--- config.mk ---
export PLATFORM = asap7
export DESIGN_NAME = cond_flag_unit
export DESIGN_NICKNAME = d
export VERILOG_FILES = /design/src/rtl/cond_flag_unit.sv
export SDC_FILE = /design/constraint.sdc
export NUM_CORES = 1
export LEC_CHECK = 0
export ABC_AREA = 1
export BUFFER_PORTS_ARGS = -buffer_cell BUFx2_ASAP7_75t_R
export CAP_MARGIN = 20
export CORE_UTILIZATION = 56
export CORNER = BC
export DETAILED_ROUTE_END_ITERATION = 7
export GPL_TIMING_DRIVEN = 0
export PLACE_DENSITY = 0.93
export SLEW_MARGIN = 20
export SYNTH_ARGS = -nofsm -noshare
export SYNTH_HDL_FRONTEND = slang
export SYNTH_SLANG_ARGS = --single-unit
--- constraint.sdc ---
# times in ps, capacitances in fF
create_clock -name clk -period 280 [get_ports clk]
set_clock_uncertainty 15 [all_clocks]
set_input_delay 14 -clock clk [delete_from_list [all_inputs] [get_ports clk]]
set_output_delay 14 -clock clk [all_outputs]
set_load 10 [all_outputs]
--- src/rtl/cond_flag_unit.sv ---
// ============================================================================
// Module  : cond_flag_unit
// Brief   : NZCV flag register, ARM condition evaluation, gating of the
//           write/branch strobes and executed/skipped instruction counters.
//           Define COND_FULL_EN to decode all 16 condition codes
//           (otherwise only EQ, NE and AL are decoded).
// Revision: 1.0 - initial release
// ============================================================================
`default_nettype none

module cond_flag_unit #(
  parameter int CNT_W = 16
) (
  input  logic             clk,
  input  logic             reset,
  input  logic             InstrValid,
  input  logic [3:0]       Cond,
  input  logic [3:0]       ALUFlags,
  input  logic [1:0]       FlagW,
  input  logic             RegW,
  input  logic             MemW,
  input  logic             PCS,
  input  logic             NoWrite,
  output logic             CondEx,
  output logic             RegWrite,
  output logic             MemWrite,
  output logic             PCSrc,
  output logic [3:0]       Flags,
  output logic [CNT_W-1:0] ExecCount,
  output logic [CNT_W-1:0] SkipCount
);

  logic [3:0]       r_flags;
  logic [CNT_W-1:0] r_exec_cnt;
  logic [CNT_W-1:0] r_skip_cnt;

  logic w_n;
  logic w_z;
  logic w_c;
  logic w_v;
  logic w_cond_ex;
  logic w_strobe_en;

  assign w_n = r_flags[3];
  assign w_z = r_flags[2];
  assign w_c = r_flags[1];
  assign w_v = r_flags[0];

  // Condition is always evaluated against the stored flags, never ALUFlags,
  // so a flag-setting conditional instruction tests the previous result.
  always_comb begin
    w_cond_ex = 1'b0;
    case (Cond)
`ifdef COND_FULL_EN
      4'b0000: w_cond_ex = w_z;
      4'b0001: w_cond_ex = ~w_z;
      4'b0010: w_cond_ex = w_c;
      4'b0011: w_cond_ex = ~w_c;
      4'b0100: w_cond_ex = w_n;
      4'b0101: w_cond_ex = ~w_n;
      4'b0110: w_cond_ex = w_v;
      4'b0111: w_cond_ex = ~w_v;
      4'b1000: w_cond_ex = w_c & ~w_z;
      4'b1001: w_cond_ex = ~w_c | w_z;
      4'b1010: w_cond_ex = (w_n == w_v);
      4'b1011: w_cond_ex = (w_n != w_v);
      4'b1100: w_cond_ex = ~w_z & (w_n == w_v);
      4'b1101: w_cond_ex = w_z | (w_n != w_v);
      4'b1110: w_cond_ex = 1'b1;
      default: w_cond_ex = 1'b0;
`else
      4'b0000: w_cond_ex = w_z;
      4'b0001: w_cond_ex = ~w_z;
      4'b1110: w_cond_ex = 1'b1;
      default: w_cond_ex = 1'b0;
`endif
    endcase
  end

  // Reset overrides the strobes combinationally, not just at the next edge.
  assign w_strobe_en = InstrValid & w_cond_ex & ~reset;

  assign CondEx    = w_cond_ex;
  assign RegWrite  = RegW & ~NoWrite & w_strobe_en;
  assign MemWrite  = MemW & w_strobe_en;
  assign PCSrc     = PCS & w_strobe_en;
  assign Flags     = r_flags;
  assign ExecCount = r_exec_cnt;
  assign SkipCount = r_skip_cnt;

  always_ff @(posedge clk or posedge reset) begin
    if (reset) begin
      r_flags <= 4'b0000;
    end else if (InstrValid && w_cond_ex) begin
      if (FlagW[1]) r_flags[3:2] <= ALUFlags[3:2];
      if (FlagW[0]) r_flags[1:0] <= ALUFlags[1:0];
    end
  end

  always_ff @(posedge clk or posedge reset) begin
    if (reset) begin
      r_exec_cnt <= '0;
      r_skip_cnt <= '0;
    end else if (InstrValid) begin
      if (w_cond_ex) r_exec_cnt <= r_exec_cnt + 1'b1;
      else           r_skip_cnt <= r_skip_cnt + 1'b1;
    end
  end

endmodule

`default_nettype wire

--- asap7_excerpts/config.mk ---
# Excerpt of asap7/config.mk
# The design's config.mk overrides what is set with ?=.
export DONT_USE_CELLS          = *x1p*_ASAP7* *xp*_ASAP7*
export DONT_USE_CELLS          += SDF* ICG*
export PLACE_DENSITY ?= 0.60
export MIN_ROUTING_LAYER       ?= M2
export MIN_CLK_ROUTING_LAYER   ?= M4
export MAX_ROUTING_LAYER       ?= M7
--- asap7_excerpts/tech.lef ---
# Excerpt of asap7/lef/asap7_tech_1x_201209.lef
LAYER M2
  TYPE ROUTING ;
  DIRECTION HORIZONTAL ;
  WIDTH 0.018 ;
  PITCH 0.045 0.036 ;
END M2
LAYER M3
  TYPE ROUTING ;
  DIRECTION VERTICAL ;
  PITCH 0.036 ;
  WIDTH 0.018 ;
END M3
LAYER M4
  TYPE ROUTING ;
  DIRECTION HORIZONTAL ;
  PITCH 0.048 ;
  WIDTH 0.024 ;
END M4
LAYER M5
  TYPE ROUTING ;
  DIRECTION VERTICAL ;
  PITCH 0.048 ;
  WIDTH 0.024 ;
END M5
LAYER M6
  TYPE ROUTING ;
  DIRECTION HORIZONTAL ;
  PITCH 0.064 ;
  WIDTH 0.032 ;
END M6
LAYER M7
  TYPE ROUTING ;
  DIRECTION VERTICAL ;
  PITCH 0.064 ;
  WIDTH 0.032 ;
  TYPE ROUTING ;
  DIRECTION VERTICAL ;
END M7
# Excerpt of asap7/lef/asap7sc7p5t_28_R_1x_220121a.lef
SITE asap7sc7p5t
  CLASS CORE ;
  SIZE 0.054 BY 0.270 ;
END asap7sc7p5t
--- asap7_excerpts/setRC.tcl ---
# Excerpt of asap7/setRC.tcl
# Resistance in kohm and capacitance in fF, per um of wire. Final timing uses extracted values instead.
set_layer_rc -layer M2 -resistance 4.62311E-02 -capacitance 1.84542E-01
set_layer_rc -layer M3 -resistance 3.63251E-02 -capacitance 1.53955E-01
set_layer_rc -layer M4 -resistance 2.03083E-02 -capacitance 1.89434E-01
set_layer_rc -layer M5 -resistance 1.93005E-02 -capacitance 1.71593E-01
set_layer_rc -layer M6 -resistance 1.18619E-02 -capacitance 1.76146E-01
set_layer_rc -layer M7 -resistance 1.25311E-02 -capacitance 1.47030E-01
set_wire_rc -signal -resistance 3.23151E-02 -capacitance 1.73323E-01
set_wire_rc -clock -resistance 5.13971E-02 -capacitance 1.44549E-01
--- asap7_excerpts/cells.lib ---
/* Parts of the Liberty data used for synthesis and timing (excerpt, values as in the source).
   Cells: for some kinds of gate, the type with the most total area after synthesis of the first
   run. Some cells of the worst setup path after synthesis of the first run are included. Delay
   tables are given for some arcs of that path, cut to the rows and columns near its slews and
   loads. Further tables are examples, with their first few index points only. All files have the
   units and conditions of the first. Other cells, attributes and tables are omitted. */
/* asap7/lib/NLDM/asap7sc7p5t_INVBUF_RVT_FF_nldm_220122.lib.gz */
library (asap7sc7p5t_INVBUF_RVT_FF_nldm_211120) {
  delay_model : table_lookup;
  capacitive_load_unit (1,ff);
  leakage_power_unit : "1pW";
  time_unit : "1ps";
  voltage_unit : "1V";
  nom_temperature : 0;
  nom_voltage : 0.77;
  operating_conditions (PVT_0P77V_0C) {
    process : 1;
    temperature : 0;
    voltage : 0.77;
  }
  lu_table_template (delay_template_7x7_x1) {
    variable_1 : input_net_transition;
    variable_2 : total_output_net_capacitance;
  }
  cell (BUFx3_ASAP7_75t_R) {
    area : 0.08748;
    pin (Y) {
      direction : output;
      function : "A";
      timing () {
        related_pin : "A";
        timing_sense : positive_unate;
        timing_type : combinational;
        cell_rise (delay_template_7x7_x1) {
          index_1 ("10, 20, 40");
          index_2 ("5.76, 11.52, 23.04");
          values ( \
            "17.6644, 22.9715, 33.2555", \
            "20.3944, 25.6585, 35.9459", \
            "24.0605, 29.4169, 39.6587" \
          );
        }
      }
    }
    pin (A) {
      direction : input;
      capacitance : 0.693513;
      rise_capacitance : 0.693366;
      fall_capacitance : 0.693513;
    }
  }
}
/* asap7/lib/NLDM/asap7sc7p5t_OA_RVT_FF_nldm_211120.lib.gz */
library (asap7sc7p5t_OA_RVT_FF_nldm_211120) {
  lu_table_template (delay_template_7x7_x1) {
    variable_1 : input_net_transition;
    variable_2 : total_output_net_capacitance;
  }
  cell (OAI21x1_ASAP7_75t_R) {
    area : 0.11664;
    pin (Y) {
      direction : output;
      function : "(!A1 * !A2) + (!B)";
      timing () {
        related_pin : "A2";
        timing_sense : negative_unate;
        timing_type : combinational;
        cell_rise (delay_template_7x7_x1) {
          index_1 ("20, 40");
          index_2 ("0.72, 1.44");
          values ( \
            "10.6223, 12.7978", \
            "13.2696, 15.9262" \
          );
        }
      }
    }
    pin (A1) {
      direction : input;
      capacitance : 1.23921;
      rise_capacitance : 1.23921;
      fall_capacitance : 1.22492;
    }
    pin (A2) {
      direction : input;
      capacitance : 1.07892;
      rise_capacitance : 1.07761;
      fall_capacitance : 1.07892;
    }
    pin (B) {
      direction : input;
      capacitance : 1.37889;
      rise_capacitance : 1.37827;
      fall_capacitance : 1.37889;
    }
  }
}
/* asap7/lib/NLDM/asap7sc7p5t_SIMPLE_RVT_FF_nldm_211120.lib.gz */
library (asap7sc7p5t_SIMPLE_RVT_FF_nldm_250407) {
  lu_table_template (delay_template_7x7) {
    variable_1 : input_net_transition;
    variable_2 : total_output_net_capacitance;
  }
  power_lut_template (power_template_7x7) {
    variable_1 : input_transition_time;
    variable_2 : total_output_net_capacitance;
  }
  cell (AND4x1_ASAP7_75t_R) {
    area : 0.10206;
    pin (Y) {
      direction : output;
      function : "(A * B * C * D)";
      timing () {
        related_pin : "A";
        timing_sense : positive_unate;
        timing_type : combinational;
        cell_rise (delay_template_7x7) {
          index_1 ("10, 20");
          index_2 ("5.76, 11.52");
          values ( \
            "36.3079, 51.8426", \
            "38.8797, 54.4157" \
          );
        }
      }
    }
    pin (A) {
      direction : input;
      capacitance : 0.65759;
      rise_capacitance : 0.656388;
      fall_capacitance : 0.65759;
    }
    pin (B) {
      direction : input;
      capacitance : 0.613859;
      rise_capacitance : 0.613859;
      fall_capacitance : 0.603316;
    }
    pin (C) {
      direction : input;
      capacitance : 0.612111;
      rise_capacitance : 0.612111;
      fall_capacitance : 0.600632;
    }
    pin (D) {
      direction : input;
      capacitance : 0.630056;
      rise_capacitance : 0.630056;
      fall_capacitance : 0.617848;
    }
  }
  cell (NAND2x1_ASAP7_75t_R) {
    area : 0.08748;
    cell_leakage_power : 73.0228;
    leakage_power () {
      value : 73.0228;
    }
    pin (Y) {
      direction : output;
      function : "(!A) + (!B)";
      timing () {
        related_pin : "A";
        timing_sense : negative_unate;
        timing_type : combinational;
        cell_fall (delay_template_7x7) {
          index_1 ("10, 20");
          index_2 ("1.44, 2.88");
          values ( \
            "8.19198, 11.166", \
            "9.55224, 12.9468" \
          );
        }
      }
    }
    pin (A) {
      direction : input;
      capacitance : 1.07898;
      rise_capacitance : 1.07898;
      fall_capacitance : 1.04531;
    }
    pin (B) {
      direction : input;
      capacitance : 1.08055;
      rise_capacitance : 1.07894;
      fall_capacitance : 1.08055;
    }
  }
  cell (XOR2x2_ASAP7_75t_R) {
    area : 0.16038;
    cell_leakage_power : 157.72;
    leakage_power () {
      value : 157.72;
    }
    pin (Y) {
      direction : output;
      function : "(A * !B) + (!A * B)";
      internal_power () {
        related_pin : "B";
        rise_power (power_template_7x7) {
          index_1 ("5, 10, 20");
          index_2 ("1.44, 2.88");
          values ( \
            "1.3127, 1.32641", \
            "1.30027, 1.31675", \
            "1.29323, 1.30869" \
          );
        }
      }
    }
    pin (A) {
      direction : input;
      capacitance : 0.995826;
      rise_capacitance : 0.918719;
      fall_capacitance : 0.995826;
    }
    pin (B) {
      direction : input;
      capacitance : 1.08174;
      rise_capacitance : 1.08174;
      fall_capacitance : 1.0752;
    }
  }
}
/* asap7/lib/NLDM/asap7sc7p5t_SEQ_RVT_FF_nldm_220123.lib */
library (asap7sc7p5t_SEQ_RVT_FF_nldm_220123) {
  power_lut_template (passive_power_template_7x1) {
    variable_1 : input_transition_time;
  }
  cell (DFFASRHQNx1_ASAP7_75t_R) {
    area : 0.37908;
    leakage_power () {
      value : 190.671;
    }
    pin (QN) {
      direction : output;
      function : "IQN";
    }
    pin (CLK) {
      direction : input;
      capacitance : 0.503152;
      rise_capacitance : 0.503152;
      fall_capacitance : 0.502958;
      internal_power () {
        when : "(!D * !RESETN * !SETN * !QN)";
        rise_power (passive_power_template_7x1) {
          index_1 ("5, 10");
          values ( \
            "0.3345, 0.32966" \
          );
        }
      }
    }
    pin (D) {
      direction : input;
      capacitance : 0.623429;
      rise_capacitance : 0.623429;
      fall_capacitance : 0.620511;
    }
    pin (RESETN) {
      direction : input;
      capacitance : 0.802909;
      rise_capacitance : 0.802909;
      fall_capacitance : 0.800303;
    }
    pin (SETN) {
      direction : input;
      capacitance : 1.16446;
      rise_capacitance : 1.16211;
      fall_capacitance : 1.16446;
    }
    ff (IQN,IQNN) {
      clear : "!SETN";
      clocked_on : "CLK";
      next_state : "!D";
      preset : "!RESETN";
    }
  }
}
* Cells and area after synthesis of the first run, for the excerpt's cell types
** Instances and area
- DFFASRHQNx1 :: count 36, area 13.647 um^2
- XOR2x2 :: count 23, area 3.689 um^2
- NAND2x1 :: count 29, area 2.537 um^2
- OAI21x1 :: count 11, area 1.283 um^2
- AND4x1 :: count 2, area 0.204 um^2
- BUFx3 :: count 1, area 0.087 um^2
- other types (19) :: count 148, area 12.685 um^2
- all cells :: count 250, area 34.132 um^2

* Cell delays on the worst setup path before layout of the first run
Ideal clock, no wire load.
** Start of the path
- Kind :: reg-to-output
- Launch clock arrival :: 0.0 ps
** Arc by arc
- DFFASRHQNx1 :: pins CLK->QN, edges rise->rise, slew at the input 0.0 ps, fanout 2, load 3.23 fF, arc delay 46.0 ps, arrival at the output 46.0 ps
- INVx4 :: pins A->Y, edges rise->fall, slew at the input 29.4 ps, fanout 3, load 13.30 fF, arc delay 17.5 ps, arrival at the output 63.4 ps
- OAI21x1 :: pins A2->Y, edges fall->rise, slew at the input 22.8 ps, fanout 1, load 1.08 fF, arc delay 12.1 ps, arrival at the output 75.5 ps
- NAND2x1 :: pins A->Y, edges rise->fall, slew at the input 14.7 ps, fanout 2, load 2.55 fF, arc delay 11.3 ps, arrival at the output 86.8 ps
- INVx2 :: pins A->Y, edges fall->rise, slew at the input 14.9 ps, fanout 3, load 4.57 fF, arc delay 12.3 ps, arrival at the output 99.1 ps
- NAND3x2 :: pins A->Y, edges rise->fall, slew at the input 16.7 ps, fanout 10, load 9.34 fF, arc delay 17.0 ps, arrival at the output 116.1 ps
- INVx4 :: pins A->Y, edges fall->rise, slew at the input 28.3 ps, fanout 6, load 5.24 fF, arc delay 12.3 ps, arrival at the output 128.4 ps
- BUFx3 :: pins A->Y, edges rise->rise, slew at the input 14.9 ps, fanout 10, load 7.14 fF, arc delay 20.3 ps, arrival at the output 148.7 ps
- AND4x1 :: pins A->Y, edges rise->rise, slew at the input 17.5 ps, fanout 1, load 10.00 fF, arc delay 49.7 ps, arrival at the output 198.3 ps
** End of the path
- Arrival :: 198.3 ps
- Data required time :: 251.0 ps
- Setup slack :: 52.7 ps

==> results of run 1 <==
## registers in the layout, indices dropped and copies added, names as in the netlist
signal     count
ExecCount     16
SkipCount     16
Flags          4
## report_power, final
part	internal (mW)	leakage [nW]	switching (mW)	total [mW]
Combinational	0.177	19.0	0.327	0.504
Clock	0.0527	0.489	0.0619	0.115
Sequential	0.228	4.06	0.0455	0.273
## critical path, stage by stage (launching register included)
cell and delay (ps):
DFFASRHQNx1 54, INVx4 11, OAI21x1 9, NAND2x1 15, INVx2 13, NAND3x2 20
INVx4 12, BUFx3 22, AND3x1 14, BUFx2 24
## routing by layer
layer,vias up,track usage
M6,0,0
M7,-,0
M5,0,0.03843
M1,955,-
M2,1316,0.1709
M3,148,0.1726
M4,48,0.02095
## logic make-up after synthesis
family          after synthesis
simple gates                 98
buf+inv                      59
flops                        36
xor+xnor                     25
other cells                   1
compound gates               31
## stage by stage
| step | instance area, um^2 | util | power [mW] | std cells | setup WS (ps) |
|---|---|---|---|---|---|
| global placement | 41.38 | 0.7039 | 0.7638 | 397 | 51.79 |
| detailed placement | 41.73 | 0.7098 | 0.7717 | 399 | 51.91 |
| global route | 44.13 | 0.7507 | 0.9167 | 429 | 7.807 |
| finish | 44.13 | 0.7507 | 0.8915 | 429 | 15.79 |
| CTS | 43.78 | 0.7448 | 0.8917 | 425 | 7.879 |
| floorplan | 35.66 | - | 0.6867 | 285 | 52.69 |
## cell usage in the layout (no fill, tap or decap)
cell,instances
BUFx2,81
INVx1,51
DFFASRHQNx1,36
TIEHIx1,36
NAND2x1,29
NOR2x1,26
XOR2x2,23
OAI21x1,11
NAND3x1,11
AO21x1,10
AND3x1,10
AND2x2,9
OA21x2,6
NOR3x1,5
BUFx3,5
AOI21x1,4
INVx4,3
NOR2x2,3
INVx2,2
BUFx6f,2
XOR2x1,2
AND4x1,2
OR2x2,1
NAND3x2,1
BUFx4f,1
AND2x4,1
BUFx12,1
BUFx10,1
## worst paths after layout
path / from / endpoint / depth (start not counted)
min in group asynchronous: reset / SkipCount[12] / 5
worst max register to register: Flags[2] / SkipCount[10] / 7
max in group asynchronous: reset / Flags[3] / 7
worst max-delay path: Flags[2] / MemWrite / 9
worst min-delay path: InstrValid / ExecCount[8] / 4
worst min register to register: SkipCount[7] / SkipCount[7] / 1
## final cells by class
type / instances / area, um^2 / area share
tie cells: 36 / 1.575 / 0.03568
clock buffers: 7 / 0.6707 / 0.01520
well taps: 56 / 1.633 / 0.03700
multi-input cells: 154 / 17.48 / 0.3961
plain buffers: 3 / 0.3499 / 0.007929
flip-flops and latches: 36 / 13.65 / 0.3092
inverters: 56 / 2.610 / 0.05913
repair buffers: 81 / 6.167 / 0.1397
## repair_timing
item | in CTS | in global routing
endpoints found under the setup margin | 0 | 3
hold buffers | 19 | 0
hold endpoints to repair | 17 | 0
setup buffers | 0 | 4
==> results_dict.tcl, run 1 <==
set metrics [dict create \
    synth_cells 250 \
    timing.final.crit_share 0.9436 \
    cp.arrival_ps 235 \
    synth_largest_area_cell "DFFASRHQNx1" \
    cts_resized 0 \
    grt_usage 0.08268 \
    yosysSeqAreaShare 0.3998 \
    start_util 0.5806 \
    synth-xor-area-share 0.1183 \
    rsz0062_at_grt "no" \
    dr.pass1.iters 2 \
    clkLatencyLatePin_ps 37 \
    tns_ps 0 \
    setup_viol 0 \
    wl_m4_um 46 \
    status "finished clean" \
    vias 2467 \
    m3_wirelength_um 317 \
    core_area_um2 58.79 \
    syn_area_um2 34.13 \
    critPathKind "reg2out" \
    reg2reg_slack_ps 55 \
    route.detailed.drc 0 \
    period_needed_ps 264.2 \
    grt_max_degree 17 \
    wl_m2_um 221 \
    synth_warnings 1 \
    min_path_type "in2reg" \
    yosys-top-cells-count "INVx1, DFFASRHQNx1, NAND2x1, NOR2x1, XOR2x2" \
    yosysMostFrequentCell "INVx1" \
    cap_violations 0 \
    grt_pass1_vias 2343 \
    synth-simple-area-share 0.2990 \
    clockBufferDepth 2 \
    synth_cell_types 25 \
    cts-root-buf "BUFx2" \
    nets 390 \
    hold_viol_final 0 \
    clk_pin_slew_ps 24 \
    holdWs_ps 4.155 \
    htreeDepth 2 \
    cts_sinks 36 \
    drive_gt1_frac 0.3753 \
    async_flop_share 1.000 \
    worst_ir_drop_vdd_mv 4.193 \
    vias_per_cell 5.751 \
    synth_comb_area_leader "simple AND/OR/NAND/NOR gates" \
    worstMarginPinSlew_ps 84.23 \
    die_height_um 9.807 \
    highest_layer "M5" \
    cp-end-kind "output port" \
    diodes 0 \
    wl_um 627 \
    leakage_nw 23.58 \
    p_per_area_mw_per_mm2 20200 \
    dieArea_um2 96.18 \
    dpl.hpwl_um 476.7 \
    synth_top_area_frac 0.3998 \
    overflow 0 \
    drtIter0Drc 35 \
    rows 28 \
    place.gp.congestion 0.5427 \
    fill_cells 283 \
    top_level_ports 57 \
    fmax_ghz 3.785 \
    slew_violations 0 \
    grt_first_pass_wirelength_um 1037 \
    portBuffers 56 \
    tritoncts "built" \
    synth_compound_area_frac 0.09483 \
    synth_adder_area_share 0 \
    synth_ff_type "DFFASRHQNx1" \
    startpoint_type "flop" \
    crit_path_max_fanout 10 \
    synth-seq-cells 36 \
    slew_headroom 0.7368 \
    syn_to_final_growth_pct 29.30 \
    fp.dieW_um 9.807 \
    yosys-top-cells-area "DFFASRHQNx1, XOR2x2, NAND2x1, NOR2x1, INVx1" \
    cts_buffers 5 \
    syn_area_per_cell_um2 0.1365 \
    ant_nets 0 \
    required_ps 251 \
    avgRoutedWirePerCell_um 1.462 \
]
Note: power is estimated with default switching activity, not from simulation.
==> run 2: changes to the inputs <==
PLACE_DENSITY = 0.82   (was 0.93)
==> results_dict.tcl, run 2 (synthesis results as in run 1) <==
set metrics [dict create \
    slew_violations 0 \
    cts_sinks 36 \
    hold_viol_final 4 \
    drive_gt1_frac 0.3668 \
    utilization 0.7416 \
    wl_um 616 \
    cp_top_family "buffers and inverters" \
    critPathKind "reg2out" \
    top_level_ports 57 \
    cp-end-kind "output port" \
    avgRoutedWirePerCell_um 1.453 \
    vias_per_cell 5.608 \
    cts_resized 0 \
    cp.arrival_ps 242 \
    startpoint_type "flop" \
    place.gp.congestion 0.5134 \
    p_per_area_mw_per_mm2 19670 \
    critPathMaxStageDelay_ps 54 \
    p_sw_mw 0.4291 \
    grt_max_degree 16 \
    dieArea_um2 96.18 \
    worstMarginPinSlew_ps 81.89 \
    timing.final.crit_share 0.9674 \
    fill_cells 320 \
    leakage_nw 23.10 \
    rsz0062_at_grt "no" \
    worst_ir_drop_vdd_mv 4.710 \
    slew_headroom 0.7441 \
    slowest_stage "DFFASRHQNx1" \
    die_height_um 9.807 \
    final_area_um2 43.59 \
    setup_viol 0 \
    rows 28 \
    required_ps 251 \
    core_area_um2 58.79 \
    seq_power_share 0.318 \
    numPlacedInstances 399 \
    status "complete, but fails checks" \
    cap_violations 0 \
    start_util 0.5806 \
    post_dp_cell_area_um2 41.73 \
    route.detailed.drc 0 \
    min_path_type "in2async" \
    grt_first_pass_wirelength_um 1017 \
    htreeDepth 2 \
    tns_ps 0 \
    clkLatencyLatePin_ps 38 \
    p_int_mw 0.4282 \
    clockBufferDepth 2 \
    portBuffers 56 \
    power_frac_clock 0.097 \
    final-instance-count-excl-fill 424 \
    clk_pin_slew_ps 24 \
    ant_nets 0 \
    fp.dieW_um 9.807 \
    vias 2378 \
    grt_pass1_vias 2354 \
    cpMostUsedCell "INVx4" \
    final_common_cell "BUFx2" \
    dr.pass1.iters 5 \
    nets 387 \
    critPathLaunch "Flags[2]" \
    cts-root-buf "BUFx2" \
    netSwitchingFraction 0.5005 \
    final_cell_mix "BUFx2, INVx1, DFFASRHQNx1, TIEHIx1, NAND2x1" \
    holdWs_ps -1.138 \
    fmax_ghz 3.692 \
    overflow 0 \
    cts_buffers 5 \
    tritoncts "built" \
    crit_path_max_fanout 10 \
    reg2reg_from "Flags[2]" \
    syn_to_final_growth_pct 27.72 \
    path_cells "INVx4, OAI21x1, NAND2x1, INVx2, NAND3x2, INVx4, BUFx3, AND3x1, BUFx2" \
    violations "hold timing" \
    period_needed_ps 270.9 \
    dpl.hpwl_um 480.3 \
    grt_usage 0.08294 \
    diodes 0 \
    drtIter0Drc 31 \
    p_comb_frac 0.585 \
    path_buf_inv 5 \
]
## run 2: changes by cell type in the layout (fill, tap and decap cells not counted)
| cell | change |
|---|---|
| BUFx2 | -3 |
| BUFx12 | -1 |
| BUFx3 | -1 |
## run 2: power by group through the flow
stage | combinational [mW] | sequential (mW) | clock, mW
finish | 0.502 | 0.272 | 0.0833
detailed placement | 0.492 | 0.278 | 0
global placement | 0.487 | 0.277 | 0
global route | 0.519 | 0.276 | 0.0897
CTS | 0.503 | 0.273 | 0.0849
floorplan | 0.413 | 0.274 | 0
## run 2: final cells by class
cell class / instances / area [um^2] / area share
clock buffer: 5 / 0.3645 / 0.008361
tap: 56 / 1.633 / 0.03746
multi-input combinational: 154 / 17.48 / 0.4010
sequential: 36 / 13.65 / 0.3130
timing repair buffer: 78 / 5.934 / 0.1361
buffer: 3 / 0.3499 / 0.008027
inverter: 56 / 2.610 / 0.05987
tie: 36 / 1.575 / 0.03612
## run 2: what timing repair did
action                                 CTS  global route
endpoints found under the hold margin   17             0
setup endpoints to repair                0             3
setup buffers                            0             3
hold buffers                            17             0
## run 2: final timing paths
check | slack (ps) | cells past startpoint | endpoint
max | 9 | 9 | MemWrite
min | -1 | 4 | ExecCount[12]
max reg2reg | 50 | 10 | Flags[0]
min reg2reg | 28 | 1 | ExecCount[6]
max in group asynchronous | 172 | 6 | ExecCount[1]
min in group clk | 5 | 4 | ExecCount[8]
## run 2: metrics by stage
step / setup slack [ps] / hold WS [ps] / total power, mW
2_1_floorplan: 52.69 / 11.87 / 0.6867
3_3_place_gp: 48.88 / 24.95 / 0.7638
3_5_place_dp: 49.63 / 19.23 / 0.7704
4_1_cts: 5.253 / 0.5024 / 0.8602
5_1_grt: 1.010 / 1.973 / 0.8845
6_report: 9.123 / -1.138 / 0.8574
## run 2: tightest hold or removal path: stages
cell and delay, ps:
BUFx2 11, BUFx2 12, BUFx2 12, INVx1 32
## run 2: layer usage
| layer | GRT usage | up-vias | wire length [um] | share of wire |
|---|---|---|---|---|
| M4 | 0.03016 | 49 | 48 | 0.078 |
| M7 | 0 | - | 0 | 0 |
| M5 | 0.04192 | 0 | 42 | 0.068 |
| M1 | - | 947 | - | - |
| M6 | 0 | 0 | 0 | 0 |
| M3 | 0.1619 | 109 | 300 | 0.49 |
| M2 | 0.1732 | 1273 | 224 | 0.36 |
